### config.mk
export PLATFORM = asap7
export DESIGN_NAME = lfsr_reconfig_gen
export DESIGN_NICKNAME = d
export VERILOG_FILES = /design/src/rtl/lfsr_reconfig_gen.sv
export SDC_FILE = /design/constraint.sdc
export NUM_CORES = 1
export LEC_CHECK = 0
export BUFFER_PORTS_ARGS = -buffer_cell BUFx4_ASAP7_75t_R
export CAP_MARGIN = 15
export CORE_UTILIZATION = 40
export CORNER = WC
export CTS_CLUSTER_DIAMETER = 10
export DETAILED_ROUTE_END_ITERATION = 7
export PLACE_DENSITY = 0.58
export SLEW_MARGIN = 5
export SYNTH_ARGS = -nofsm -noshare
export SYNTH_HDL_FRONTEND = slang
export SYNTH_SLANG_ARGS = --single-unit
### constraint.sdc
# times in ps, capacitances in fF
create_clock -name clk -period 735 [get_ports clk]
set_input_delay 147 -clock clk [delete_from_list [all_inputs] [get_ports clk]]
set_output_delay 147 -clock clk [all_outputs]
set_load 1 [all_outputs]
### src/rtl/lfsr_reconfig_gen.sv
// lfsr_reconfig_gen: runtime-reconfigurable Fibonacci/Galois LFSR with lockup recovery and period measurement
module lfsr_reconfig_gen #(
  parameter int WIDTH = 8,
  parameter logic [WIDTH-1:0] DEFAULT_TAPS = 8'hB8,
  parameter logic [WIDTH-1:0] DEFAULT_SEED = WIDTH'(1)
) (
  input  logic             clk,
  input  logic             reset,
  input  logic             enable,
  input  logic             use_config_lfsr,
  input  logic             cfg_valid,
  output logic             cfg_ready,
  input  logic [WIDTH-1:0] cfg_taps,
  input  logic [WIDTH-1:0] cfg_seed,
  input  logic             cfg_mode,
  output logic [WIDTH-1:0] lfsr_out,
  output logic             period_done,
  output logic [WIDTH-1:0] period_len,
  output logic             lockup
);
  typedef enum logic {RUN, LOAD} state_t;
  state_t state, state_nx;
  logic [WIDTH-1:0] taps_reg, seed_reg, step_cnt;
  logic mode_reg;
  logic [WIDTH-1:0] eff_taps, next_s, seed_sub, cnt_inc;
  logic eff_mode, accept;
  always_comb begin
    cfg_ready = state == RUN;
    state_nx = (state == RUN && cfg_valid) ? LOAD : RUN;
    accept = cfg_ready && cfg_valid;
    eff_taps = use_config_lfsr ? taps_reg : DEFAULT_TAPS;
    eff_mode = use_config_lfsr && mode_reg;
    next_s = eff_mode ? ({lfsr_out[WIDTH-2:0], 1'b0} ^ ({WIDTH{lfsr_out[WIDTH-1]}} & eff_taps))
                      : {lfsr_out[WIDTH-2:0], ^(lfsr_out & eff_taps)};
    seed_sub = (cfg_seed == '0) ? DEFAULT_SEED : cfg_seed;
    cnt_inc = (&step_cnt) ? step_cnt : step_cnt + 1'b1;
  end
  always_ff @(posedge clk) begin
    if (reset) begin
      state <= RUN;
      lfsr_out <= DEFAULT_SEED;
      taps_reg <= DEFAULT_TAPS;
      seed_reg <= DEFAULT_SEED;
      mode_reg <= 1'b0;
      step_cnt <= '0;
      period_len <= '0;
      period_done <= 1'b0;
      lockup <= 1'b0;
    end else begin
      state <= state_nx;
      period_done <= 1'b0;
      lockup <= 1'b0;
      if (accept) begin
        taps_reg <= cfg_taps;
        mode_reg <= cfg_mode;
        seed_reg <= seed_sub;
        lfsr_out <= seed_sub;
        step_cnt <= '0;
      end else if (state == RUN && lfsr_out == '0) begin
        lfsr_out <= seed_reg;
        step_cnt <= '0;
        lockup <= 1'b1;
      end else if (state == RUN && enable) begin
        lfsr_out <= next_s;
        if (next_s == seed_reg) begin
          period_done <= 1'b1;
          period_len <= cnt_inc;
          step_cnt <= '0;
        end else begin
          step_cnt <= cnt_inc;
        end
      end
    end
  end
endmodule

# Word-level counts from Yosys, hierarchy flattened
# Cells that the tools add are included.
dict set report totals {
  ff_bits 44
  inputBits 22
  out_inout_bits 19
  wordCells 42
}
dict set report classes {
  addsub 1
  eq_ne 1
  muxes 11
  n_bitwise 7
  reduce_logical 13
}
# op n
set op_table {}
lappend op_table {{$mux W8} 8}
lappend op_table {{$and A8 B8 Y8} 2}
lappend op_table {{$logic_not A8 Y1} 2}
lappend op_table {{$add A8 B1 Y8 const B} 1}
lappend op_table {{$eq A8 B8 Y1} 1}
lappend op_table {{$reduce_and A8 Y1} 1}
lappend op_table {{$reduce_xor A8 Y1} 1}
lappend op_table {{$xor A8 B8 Y8} 1}
lappend op_table {{$logic_and A1 B1 Y1} 4}
lappend op_table {{$not A1 Y1} 4}
lappend op_table {{$reduce_and A4 Y1} 1}
lappend op_table {{$reduce_or A4 Y1} 1}
lappend op_table {{$mux W1} 3}
lappend op_table {{$reduce_bool A3 Y1} 1}
lappend op_table {{$reduce_or A3 Y1} 1}
lappend op_table {{$reduce_or A2 Y1} 1}

# Depth between registers and ports, before layout
# Gate-level depths: netlist of the first run.
dict set report depth {
  word_depth 7
  ltp_mapped 10
}

# Worst setup path before layout of the first run
# Ideal clock, no wire load.
dict set report synth_timing {
  kind {input to register}
  start {input use_config_lfsr}
  end {register period_len[0]}
  t_arrival_ps 558.7
  required_ps 705.2
  slack_ps 146.5
  stages 9
  path_buffers 2
  cell_sequence {BUFx5 -> AND3x1 -> XNOR2x1 -> OR4x1 -> OR4x1 -> OR2x2 -> OR4x1 -> BUFx6f -> AOI211x1}
}
dict set report synth_between {
  elab_chain_len 6
  word_cells_on_any_way 9
  cone_classes {eq/ne (1); mux (2); bitwise (3); reduce/logical (3)}
}
# item line_no
set synth_rtl {}
lappend synth_rtl {{start, declared} 10} ;# input logic use_config_lfsr,
lappend synth_rtl {{$mux W8} 31} ;# eff_taps = use_config_lfsr ? taps_reg : DEFAULT_TAPS;
lappend synth_rtl {{$and A8 B8 Y8 (on tied branches)} {34, 33}}
lappend synth_rtl {{$reduce_xor A8 Y1 / $xor A8 B8 Y8 (equally long branches)} {34, 33}}
lappend synth_rtl {{$mux W8 (*)} 33} ;# next_s = eff_mode ? ({lfsr_out[WIDTH-2:0], 1'b0} ^ ({WIDTH{lfsr_out[WIDTH-1]}} & eff_taps))
lappend synth_rtl {{$eq A8 B8 Y1 (*)} 65} ;# if (next_s == seed_reg) begin
lappend synth_rtl {{$reduce_and A4 Y1 (no source line) (*)} n/a}
lappend synth_rtl {{end signal, assigned} 67} ;# period_len <= cnt_inc;
lappend synth_rtl {{end, declared} 18} ;# output logic [WIDTH-1:0] period_len,
# Mark *: on every way between the ends. The rest lies on a longest branch, timed or not.
# A chain may end at the register's enable or synchronous reset.

# Worst setup path in the final report of the first run
dict set report layout_timing {
  start {register lfsr_out[7]}
  end {register period_len[0]}
}
dict set report layout_between {
  elab_chain_len 5
  word_cells_on_any_way 10
  cone_classes {eq/ne (1); mux (1); bitwise (4); reduce/logical (4)}
}
# item line_no
set layout_rtl {}
lappend layout_rtl {{start, declared} 16} ;# output logic [WIDTH-1:0] lfsr_out,
lappend layout_rtl {{start signal, assigned} 57} ;# lfsr_out <= seed_sub;
lappend layout_rtl {{start signal, assigned} 60} ;# lfsr_out <= seed_reg;
lappend layout_rtl {{start signal, assigned} 64} ;# lfsr_out <= next_s;
lappend layout_rtl {{$and A8 B8 Y8 (on tied branches)} {34, 33}}
lappend layout_rtl {{$reduce_xor A8 Y1 / $xor A8 B8 Y8 (equally long branches)} {34, 33}}
lappend layout_rtl {{$mux W8} 33}
lappend layout_rtl {{$eq A8 B8 Y1} 65}
lappend layout_rtl {{$reduce_and A4 Y1 (no source line) (*)} n/a}
# Marks and branches as above.

==> flow_summary.ini, run 1 <==
[global_route]
grt.overflow.total = 0
grt_max_degree = 28
grt_pass1_wl_um = 1280
grt_pass1_vias = 2616
grt_util_all_layers_pct = 6.65

[placement]
dp_hpwl_um = 622
place_congestion = 0.558
dp_slack_ps = 69.1
io_buffers = 40

[setup_path]
slowest_delay_ps = 139
crit_end = period_len[0]
path_cells = NOR2x2 -> AND3x1 -> XNOR2x1 -> OR4x1 -> OR4x1 -> OR2x2 -> OR4x1 -> AOI211x1
cp-end-kind = flop
crit_top_cell = OR4x1
slowest_stage = DFFHQNx1
critPathArrivalTime_ps = 680
startpoint = lfsr_out[7]
worstSetupPathType = flop to flop
r2r_start = lfsr_out[7]
required_ps = 794
rrSetupSlack_ps = 114
cp_max_fo = 9
path_buf_inv = 0
cp_num_cells = 8
crit_family = simple AND/OR/NAND/NOR gates
start_kind = flop
ff2ff_path_depth = 8
r2r_end = period_len[0]

[timing]
drv_slew = 0
fin_crit_ps = 621
setup_slack_ps = 114
fmax_mhz = 1610
holdWs_ps = 85.2
tightest_slew_ps = 184
rsz0062_at_grt = no
setup-tns-final_ps = 0
setup_viol = 0
finClkSkew_ps = 8.47
relSlewSlack_pct = 42.4
period_share_pct = 84.5
hold_violations = 0

[clocking]
numCtsBuffers = 5
cts_buffer_depth = 2
clock_latency_ps = 84
ctsResizeCount = 0
cts.clk_slew.worst_paths_ps = 62
ctsHoldBuffers = 0
cts_tree = done
cts.sinks = 44
cts.htree.levels = 2
cts_root_buf = BUFx2
post-cts-setup-buffers = 0

[layout]
area_growth_pct = 10.9
drive_gt1_share_pct = 38.1
final_nets = 371
fillers = 549
antenna_cells = 0

[logic_synthesis]
synth_ff_type = DFFHQNx1
synth_cell_types = 34
synth.avg_cell_area_um2 = 0.125
synth-async-reset-ratio_pct = 0
ys_seq_area_share_pct = 31.1
syn_inst = 329
synthesis.area_um2 = 41.3
syn-num-nets = 351
yosysWarnings = 1
ys_ff_latch = 44

[routing]
via_per_inst = 6.52
drc = 0
num_vias = 2758
drt_iter0_drc = 60
dr.pass1.iters = 4
post_drt_wl_per_cell_um = 1.86
finalWirelength_um = 787
ant_nets = 0

[floorplanning]
io_pins = 41
initial_core_util_pct = 40.9
die_area_um2 = 148
core_um2 = 101
dieHeight_um = 12.2
die_w_um = 12.2
rows = 37

[power]
p_leak_nw = 578
peakVddDrop_uv = 894
power.total_mw = 0.126
p_per_area_mw_per_mm2 = 2740

[run_status]
status = finished clean

[flow_run]
drv_cap = 0

[worst_hold_path]
hp-class = flop to flop
## power by group
group | internal, mW | leakage (nW) | switching, mW | total [mW]
clock | 0.00931 | 8.49 | 0.0176 | 0.0269
combinational | 0.0186 | 449 | 0.0163 | 0.0354
sequential | 0.0592 | 121 | 0.00399 | 0.0633
total | 0.0871 | 578 | 0.0379 | 0.126
## cell usage after synthesis (all sizes together), types with 4 or more instances
master	count	area [um^2]
DFFHQN	44	12.8
NAND2	17	1.49
OR3	14	1.22
OR2	11	0.962
INV	36	1.62
AND3	13	1.17
NOR2	25	2.30
BUF	28	2.42
OA21	9	0.919
AOI211	6	1.05
AND4	5	0.510
OR4	12	1.25
XOR2	4	0.642
AOI21	4	0.467
OA211	27	3.15
AND2	12	1.05
AO32	4	0.467
AO21	19	1.66
XNOR2	20	3.34
OAI21	8	0.933
## how the worst min path moves through the flow
stage / startpoint / to / slack [ps] / depth (start not counted)
finish: period_len[7] / period_len[7] / 85 / 1
global route: period_len[2] / period_len[2] / 89 / 1
CTS: period_len[2] / period_len[2] / 85 / 1
detailed placement: period_len[2] / period_len[2] / 86 / 1
global placement: period_len[2] / period_len[2] / 85 / 1
floorplan: period_len[2] / period_len[2] / 82 / 1
## placed cells by master, fill, tap and decap left out, drive strengths merged, types with 12 or more instances in the layout
master  instances
BUF            48
DFFHQN         44
INV            36
OA211          27
NOR2           25
XNOR2          20
AO21           19
NAND2          17
OR3            14
AND3           13
AND2           12
OR4            12
## area by class of cell
type	count	area, um^2	area share [%]
Clock buffer	7	0.598	1.31
Tap cell	74	2.16	4.71
Sequential cell	44	12.8	28.0
Multi-Input combinational cell	221	24.4	53.3
Inverter	36	1.62	3.54
Timing Repair Buffer	41	4.16	9.08
## metrics by stage
stage / std cells / util, % / cell area [um^2]
4_1_cts: 423 / 45.4 / 45.8
2_1_floorplan: 329 / - / 41.3
5_1_grt: 423 / 45.4 / 45.8
3_3_place_gp: 416 / 44.8 / 45.2
3_5_place_dp: 416 / 44.8 / 45.2
6_report: 423 / 45.4 / 45.8
## cell families after synthesis
group                     after synthesis  share of synthesized area [%]
xor gates and xnor gates               24                           9.64
and+or+nand+nor                       114                           25.9
DFF                                    44                           31.1
AOI/OAI and AO/OA                      83                           23.6
buffers and inverters                  64                           9.78
## worst register-to-register path: stages, from the launching register on
cell and delay, ps:
DFFHQNx1 139, NOR2x2 50, AND3x1 46, XNOR2x1 35, OR4x1 59, OR4x1 91, OR2x2 54, OR4x1 93
AOI211x1 30
## metal layers
metal / up-vias / wire [um] / GRT usage [%]
M5: 0 / 19 / 1.75
M7: - / 0 / 0
M2: 1494 / 325 / 14.5
M6: 0 / 0 / 0
M3: 90 / 399 / 13.8
M1: 1149 / - / -
M4: 25 / 43 / 2.23
Power figures use the tool's default switching activity.
==> inputs of run 2 (changes only) <==
--- a/config.mk
+++ b/config.mk
@@ -5,13 +5,14 @@
 export SDC_FILE = /design/constraint.sdc
 export NUM_CORES = 1
 export LEC_CHECK = 0
+export ABC_AREA = 1
 export BUFFER_PORTS_ARGS = -buffer_cell BUFx4_ASAP7_75t_R
 export CAP_MARGIN = 15
 export CORE_UTILIZATION = 40
 export CORNER = WC
 export CTS_CLUSTER_DIAMETER = 10
 export DETAILED_ROUTE_END_ITERATION = 7
-export PLACE_DENSITY = 0.58
+export PLACE_DENSITY = 0.6
 export SLEW_MARGIN = 5
 export SYNTH_ARGS = -nofsm -noshare
 export SYNTH_HDL_FRONTEND = slang
==> constraint.sdc (replaced) <==
# times in ps, capacitances in fF
create_clock -name clk -period 520 [get_ports clk]
set_input_delay 104 -clock clk [delete_from_list [all_inputs] [get_ports clk]]
set_output_delay 104 -clock clk [all_outputs]
set_load 1 [all_outputs]
==> flow_summary.ini, run 2 <==
[power]
p_per_area_mw_per_mm2 = 3880
p_int_mw = 0.151
peakVddDrop_uv = 1750
power.total_mw = 0.228
sw_frac_of_total_pct = 33.2
clkPwrFrac_pct = 28.6
p_sw_mw = 0.0756
p_leak_nw = 733
pwr-share-seq_pct = 38.4
pwr-share-comb_pct = 33.1

[setup_path]
path_cells = BUFx3 -> INVx5 -> AND3x2 -> BUFx6f -> BUFx3 -> NAND3x2 -> AOI21x1 -> NOR2x1 -> NAND2x1 -> NOR2x1 -> NAND2x1 -> NOR3x2 -> BUFx6f -> NAND3x1 -> AOI21x1
path_buf_inv = 5
worstSetupPathType = flop to flop
crit_family = simple AND/OR/NAND/NOR gates
cp_max_fo = 7
cp-end-kind = flop
required_ps = 602
slowest_delay_ps = 89
critPathArrivalTime_ps = 599
start_kind = flop
slowest_stage = DFFHQNx1

[logic_synthesis]
synth-async-reset-ratio_pct = 0
synth_cell_types = 36
synth_commonest_cells = 59 x INVx1, 46 x AOI21x1, 44 x DFFHQNx1, 40 x NOR2x1, 30 x OAI21x1
synthesis.area_um2 = 48.1
yosysTopAreaCell = DFFHQNx1
yosys-top-cells-area = DFFHQNx1 27%, AOI21x1 11%, NAND3x1 9.7%, NOR2x1 7.3%, OAI21x1 7.3%
yosysMostFrequentCell = INVx1
ys_ff_latch = 44
yosysWarnings = 1
syn-num-nets = 403
syn_inst = 381
synth.avg_cell_area_um2 = 0.126
synth_ff_type = DFFHQNx1
ys_seq_area_share_pct = 26.7
yosysTopAreaCellShare_pct = 26.7

[global_route]
grt_max_degree = 20
grt_pass1_wl_um = 1530
grt.overflow.total = 0
grt_util_all_layers_pct = 7.13
grt_pass1_vias = 3286

[timing]
setup_slack_ps = 2.96
setup-tns-final_ps = 0
rsz0062_at_grt = yes
hold_violations = 0
drv_slew = 0
period_share_pct = 99.4
fmax_mhz = 1930
setup_viol = 0
relSlewSlack_pct = 38.5
finClkSkew_ps = 5.75
tightest_slew_ps = 197
fin_crit_ps = 517

[layout]
multi_input_area_um2 = 30.3
drive_gt1_share_pct = 33.8
fillers = 647
final_nets = 483
antenna_cells = 0
instances_no_fill = 542
layout_commonest_cell = INVx1
final-seq-area_um2 = 12.8
layout_common_cells = 58 x INVx1, 46 x AOI21x1, 45 x BUFx4
area_growth_pct = 22.3

[placement]
placed_cells = 525
dp_slack_ps = -28.8
place_congestion = 0.588
dp_hpwl_um = 772
io_buffers = 40

[clocking]
clock_latency_ps = 85
cts.sinks = 44
cts.clk_slew.worst_paths_ps = 42
cts_root_buf = BUFx4
cts_tree = done
ctsHoldBuffers = 0
cts_buffer_depth = 2
numCtsBuffers = 5
cts.htree.levels = 2

[flow_run]
drv_cap = 0

[routing]
drc = 0
ant_nets = 0
highest_layer = M5
routed-wl-m4_um = 67
via_per_inst = 6.40
wl_m2_um = 402
drt_iter0_drc = 59
dr.pass1.iters = 4
dr_wl_m3_um = 463
num_vias = 3469
finalWirelength_um = 957
post_drt_wl_per_cell_um = 1.77

[floorplanning]
initial_core_util_pct = 40.8
rows = 40
core_um2 = 118
dieHeight_um = 13.0
die_area_um2 = 168
io_pins = 41
die_w_um = 13.0

[worst_hold_path]
hp-class = input port to flop

[run_status]
status = finished clean
-- run 2: area by class of cell --
type                       count  share of cell area, %
inverter                      64                   5.06
clock buffer                   7                   1.96
timing repair buffer          95                   15.1
clock inverter                 1                  0.546
sequential                    44                   21.8
tap                           80                   3.97
multi-input combinational    251                   51.5
-- run 2: cells by family after synthesis --
logic type                Yosys count  share of synthesized area (%)
and+or+nand+nor                   122                           28.8
AOI/OAI and AO/OA                 120                           28.9
buffers and inverters              86                           12.5
DFF                                44                           26.7
xor gates and xnor gates            9                           3.03
-- run 2: stage by stage --
step / hold slack, ps / util, % / instance area [um^2]
floorplan: 87.1 / - / 48.1
global placement: 91.4 / 46.9 / 55.3
detailed placement: 92.3 / 46.9 / 55.3
CTS: 54.8 / 48.4 / 57.0
global route: 51.2 / 49.9 / 58.8
finish: 56.1 / 49.9 / 58.8
-- run 2: worst paths after layout --
path          startpoint       endpoint  slack, ps  cells past startpoint
max          lfsr_out[7]  period_len[5]          3                     15
min          cfg_taps[6]    taps_reg[6]         56                      2
max reg2reg  lfsr_out[7]  period_len[5]          3                     15
min reg2reg  taps_reg[7]    taps_reg[7]         91                      1
-- run 2: per-layer routing --
| metal | global-route usage, % | vias to the layer above |
|---|---|---|
| M1 | - | 1405 |
| M2 | 17.2 | 1900 |
| M3 | 13.9 | 136 |
| M4 | 2.01 | 28 |
| M5 | 1.61 | 0 |
| M6 | 0 | 0 |
| M7 | 0 | - |
-- run 2: timing repair --
item | CTS | global route
setup buffers | 3 | 5
pin swaps | 2 | 22
cloned | 0 | 1
setup endpoints to repair | 15 | 16
gates resized for setup | 1 | 21
-- run 2: power by group through the flow --
stage | Sequential, mW | Clock (mW) | Combinational, mW
global route | 0.0877 | 0.0684 | 0.0792
detailed placement | 0.0909 | 0 | 0.0729
CTS | 0.0874 | 0.0659 | 0.0736
floorplan | 0.0901 | 0 | 0.0590
global placement | 0.0909 | 0 | 0.0726
finish | 0.0873 | 0.0651 | 0.0753
==> inputs of run 3 (changes only) <==
--- a/config.mk
+++ b/config.mk
@@ -5,14 +5,14 @@
 export SDC_FILE = /design/constraint.sdc
 export NUM_CORES = 1
 export LEC_CHECK = 0
-export ABC_AREA = 1
+export ABC_AREA = 0
 export BUFFER_PORTS_ARGS = -buffer_cell BUFx4_ASAP7_75t_R
 export CAP_MARGIN = 15
 export CORE_UTILIZATION = 40
 export CORNER = WC
 export CTS_CLUSTER_DIAMETER = 10
 export DETAILED_ROUTE_END_ITERATION = 7
-export PLACE_DENSITY = 0.6
+export PLACE_DENSITY = 0.61
 export SLEW_MARGIN = 5
 export SYNTH_ARGS = -nofsm -noshare
 export SYNTH_HDL_FRONTEND = slang
==> flow_summary.ini, run 3 (synthesis gave the netlist of run 1 again) <==
[run_status]
status = finished, violations left
violations = negative setup slack

[timing]
fmax_mhz = 1760
tightest_slew_ps = 212
period_share_pct = 109
relSlewSlack_pct = 33.8
fin_crit_ps = 568
finClkSkew_ps = 8.18
hold_violations = 0
setup_viol = 17
setup_slack_ps = -48.1
drv_slew = 0
rsz0062_at_grt = yes

[global_route]
grt_max_degree = 27
grt_pass1_wl_um = 1340
grt_util_all_layers_pct = 6.83
grt.overflow.total = 0
grt_pass1_vias = 2848

[flow_run]
drv_cap = 0

[routing]
drc = 0
post_drt_wl_per_cell_um = 1.69
dr.pass1.iters = 3
highest_layer = M5
via_per_inst = 6.36
ant_nets = 0
routed-wl-m4_um = 59
dr_wl_m3_um = 389
finalWirelength_um = 804
num_vias = 3026
wl_m2_um = 338
drt_iter0_drc = 55

[floorplanning]
io_pins = 41
rows = 37
initial_core_util_pct = 40.9
die_area_um2 = 148
die_w_um = 12.2
dieHeight_um = 12.2
core_um2 = 101

[power]
peakVddDrop_uv = 1070
power.total_mw = 0.187
p_per_area_mw_per_mm2 = 3760
p_leak_nw = 658

[placement]
place_congestion = 0.552
place_area_um2 = 49.0
io_buffers = 40
placed_cells = 468
dp_slack_ps = -75.8
dp_hpwl_um = 654

[setup_path]
path_buf_inv = 1
cp-end-kind = flop
slowest_stage = DFFHQNx1
required_ps = 577
critPathArrivalTime_ps = 625
start_kind = flop
worstSetupPathType = flop to flop
path_cells = BUFx3 -> OR4x1 -> XNOR2x2 -> XNOR2x1 -> OR4x1 -> OR2x2 -> OR4x2 -> AOI211x1
crit_top_cell = OR4x1
crit_family = simple AND/OR/NAND/NOR gates
slowest_delay_ps = 121
cp_max_fo = 6

[clocking]
cts.htree.levels = 2
cts.sinks = 44
cts_buffer_depth = 2
cts_root_buf = BUFx2
numCtsBuffers = 5
cts_tree = done
clock_latency_ps = 84
cts.clk_slew.worst_paths_ps = 59
ctsHoldBuffers = 0

[layout]
final_nets = 424
design_area_um2 = 49.8
drive_gt1_share_pct = 47.0
instances_no_fill = 476
antenna_cells = 0
fillers = 548
layout_commonest_cell = BUFx2
area_growth_pct = 20.7
layout_common_cells = 57 x BUFx2, 44 x DFFHQNx1, 40 x BUFx4

[worst_hold_path]
hp-class = input port to flop
run 3: cell types whose count changed in the layout (fill, tap and decap cells not counted), moves of 17 or more:
cell,delta
INVx1,-23
BUFx2,+18
AOI21x1,-42
NAND3x1,-22
OA211x2,+27
OAI21x1,-22
NOR2x1,-17
run 3: layout make-up:
cell class | count | area [um^2] | share of cell area, %
clock buffer | 7 | 0.642 | 1.29
sequential | 44 | 12.8 | 25.8
tap | 74 | 2.16 | 4.33
multi-input combinational | 221 | 24.5 | 49.1
timing repair buffer | 94 | 8.12 | 16.3
inverter | 36 | 1.62 | 3.25
run 3: through the flow:
stage	hold slack (ps)	TNS, ps	utilization [%]
finish	69.4	-630	49.4
global route	65.4	-867	49.4
CTS	70.7	-681	49.3
detailed placement	84.9	-988	48.6
global placement	85.2	-925	48.6
floorplan	82.5	-178	-
run 3: worst register-to-register path: stages, from the launching register on:
cell and delay [ps]:
DFFHQNx1 121, BUFx3 49, OR4x1 58, XNOR2x2 51, XNOR2x1 35, OR4x1 73
OR2x2 45, OR4x2 83, AOI211x1 29
run 3: timing repair:
action | 4_1_cts | 5_1_grt
endpoints found under the setup margin | 17 | 20
setup buffers | 1 | 0
resized for setup | 2 | 3
pin swaps | 7 | 4
run 3: routing by layer:
| layer | up-vias | GRT usage (%) |
|---|---|---|
| M1 | 1257 | - |
| M2 | 1613 | 16.1 |
| M3 | 132 | 13.8 |
| M4 | 24 | 1.91 |
| M5 | 0 | 1.39 |
| M6 | 0 | 0 |
| M7 | - | 0 |
run 3: where the power goes:
group,internal (mW),total [mW],switching (mW)
clock,0.0155,0.0402,0.0247
combinational,0.0322,0.0591,0.0263
sequential,0.0836,0.0879,0.00422
run 3: path summary, 6_finish.rpt:
path,start,endpoint,slack (ps),cells past startpoint
worst min register to register,period_len[4],period_len[4],88,1
worst max-delay path,lfsr_out[7],period_len[3],-48,8
worst max register to register,lfsr_out[7],period_len[3],-48,8
worst min-delay path,cfg_seed[1],seed_reg[1],69,3
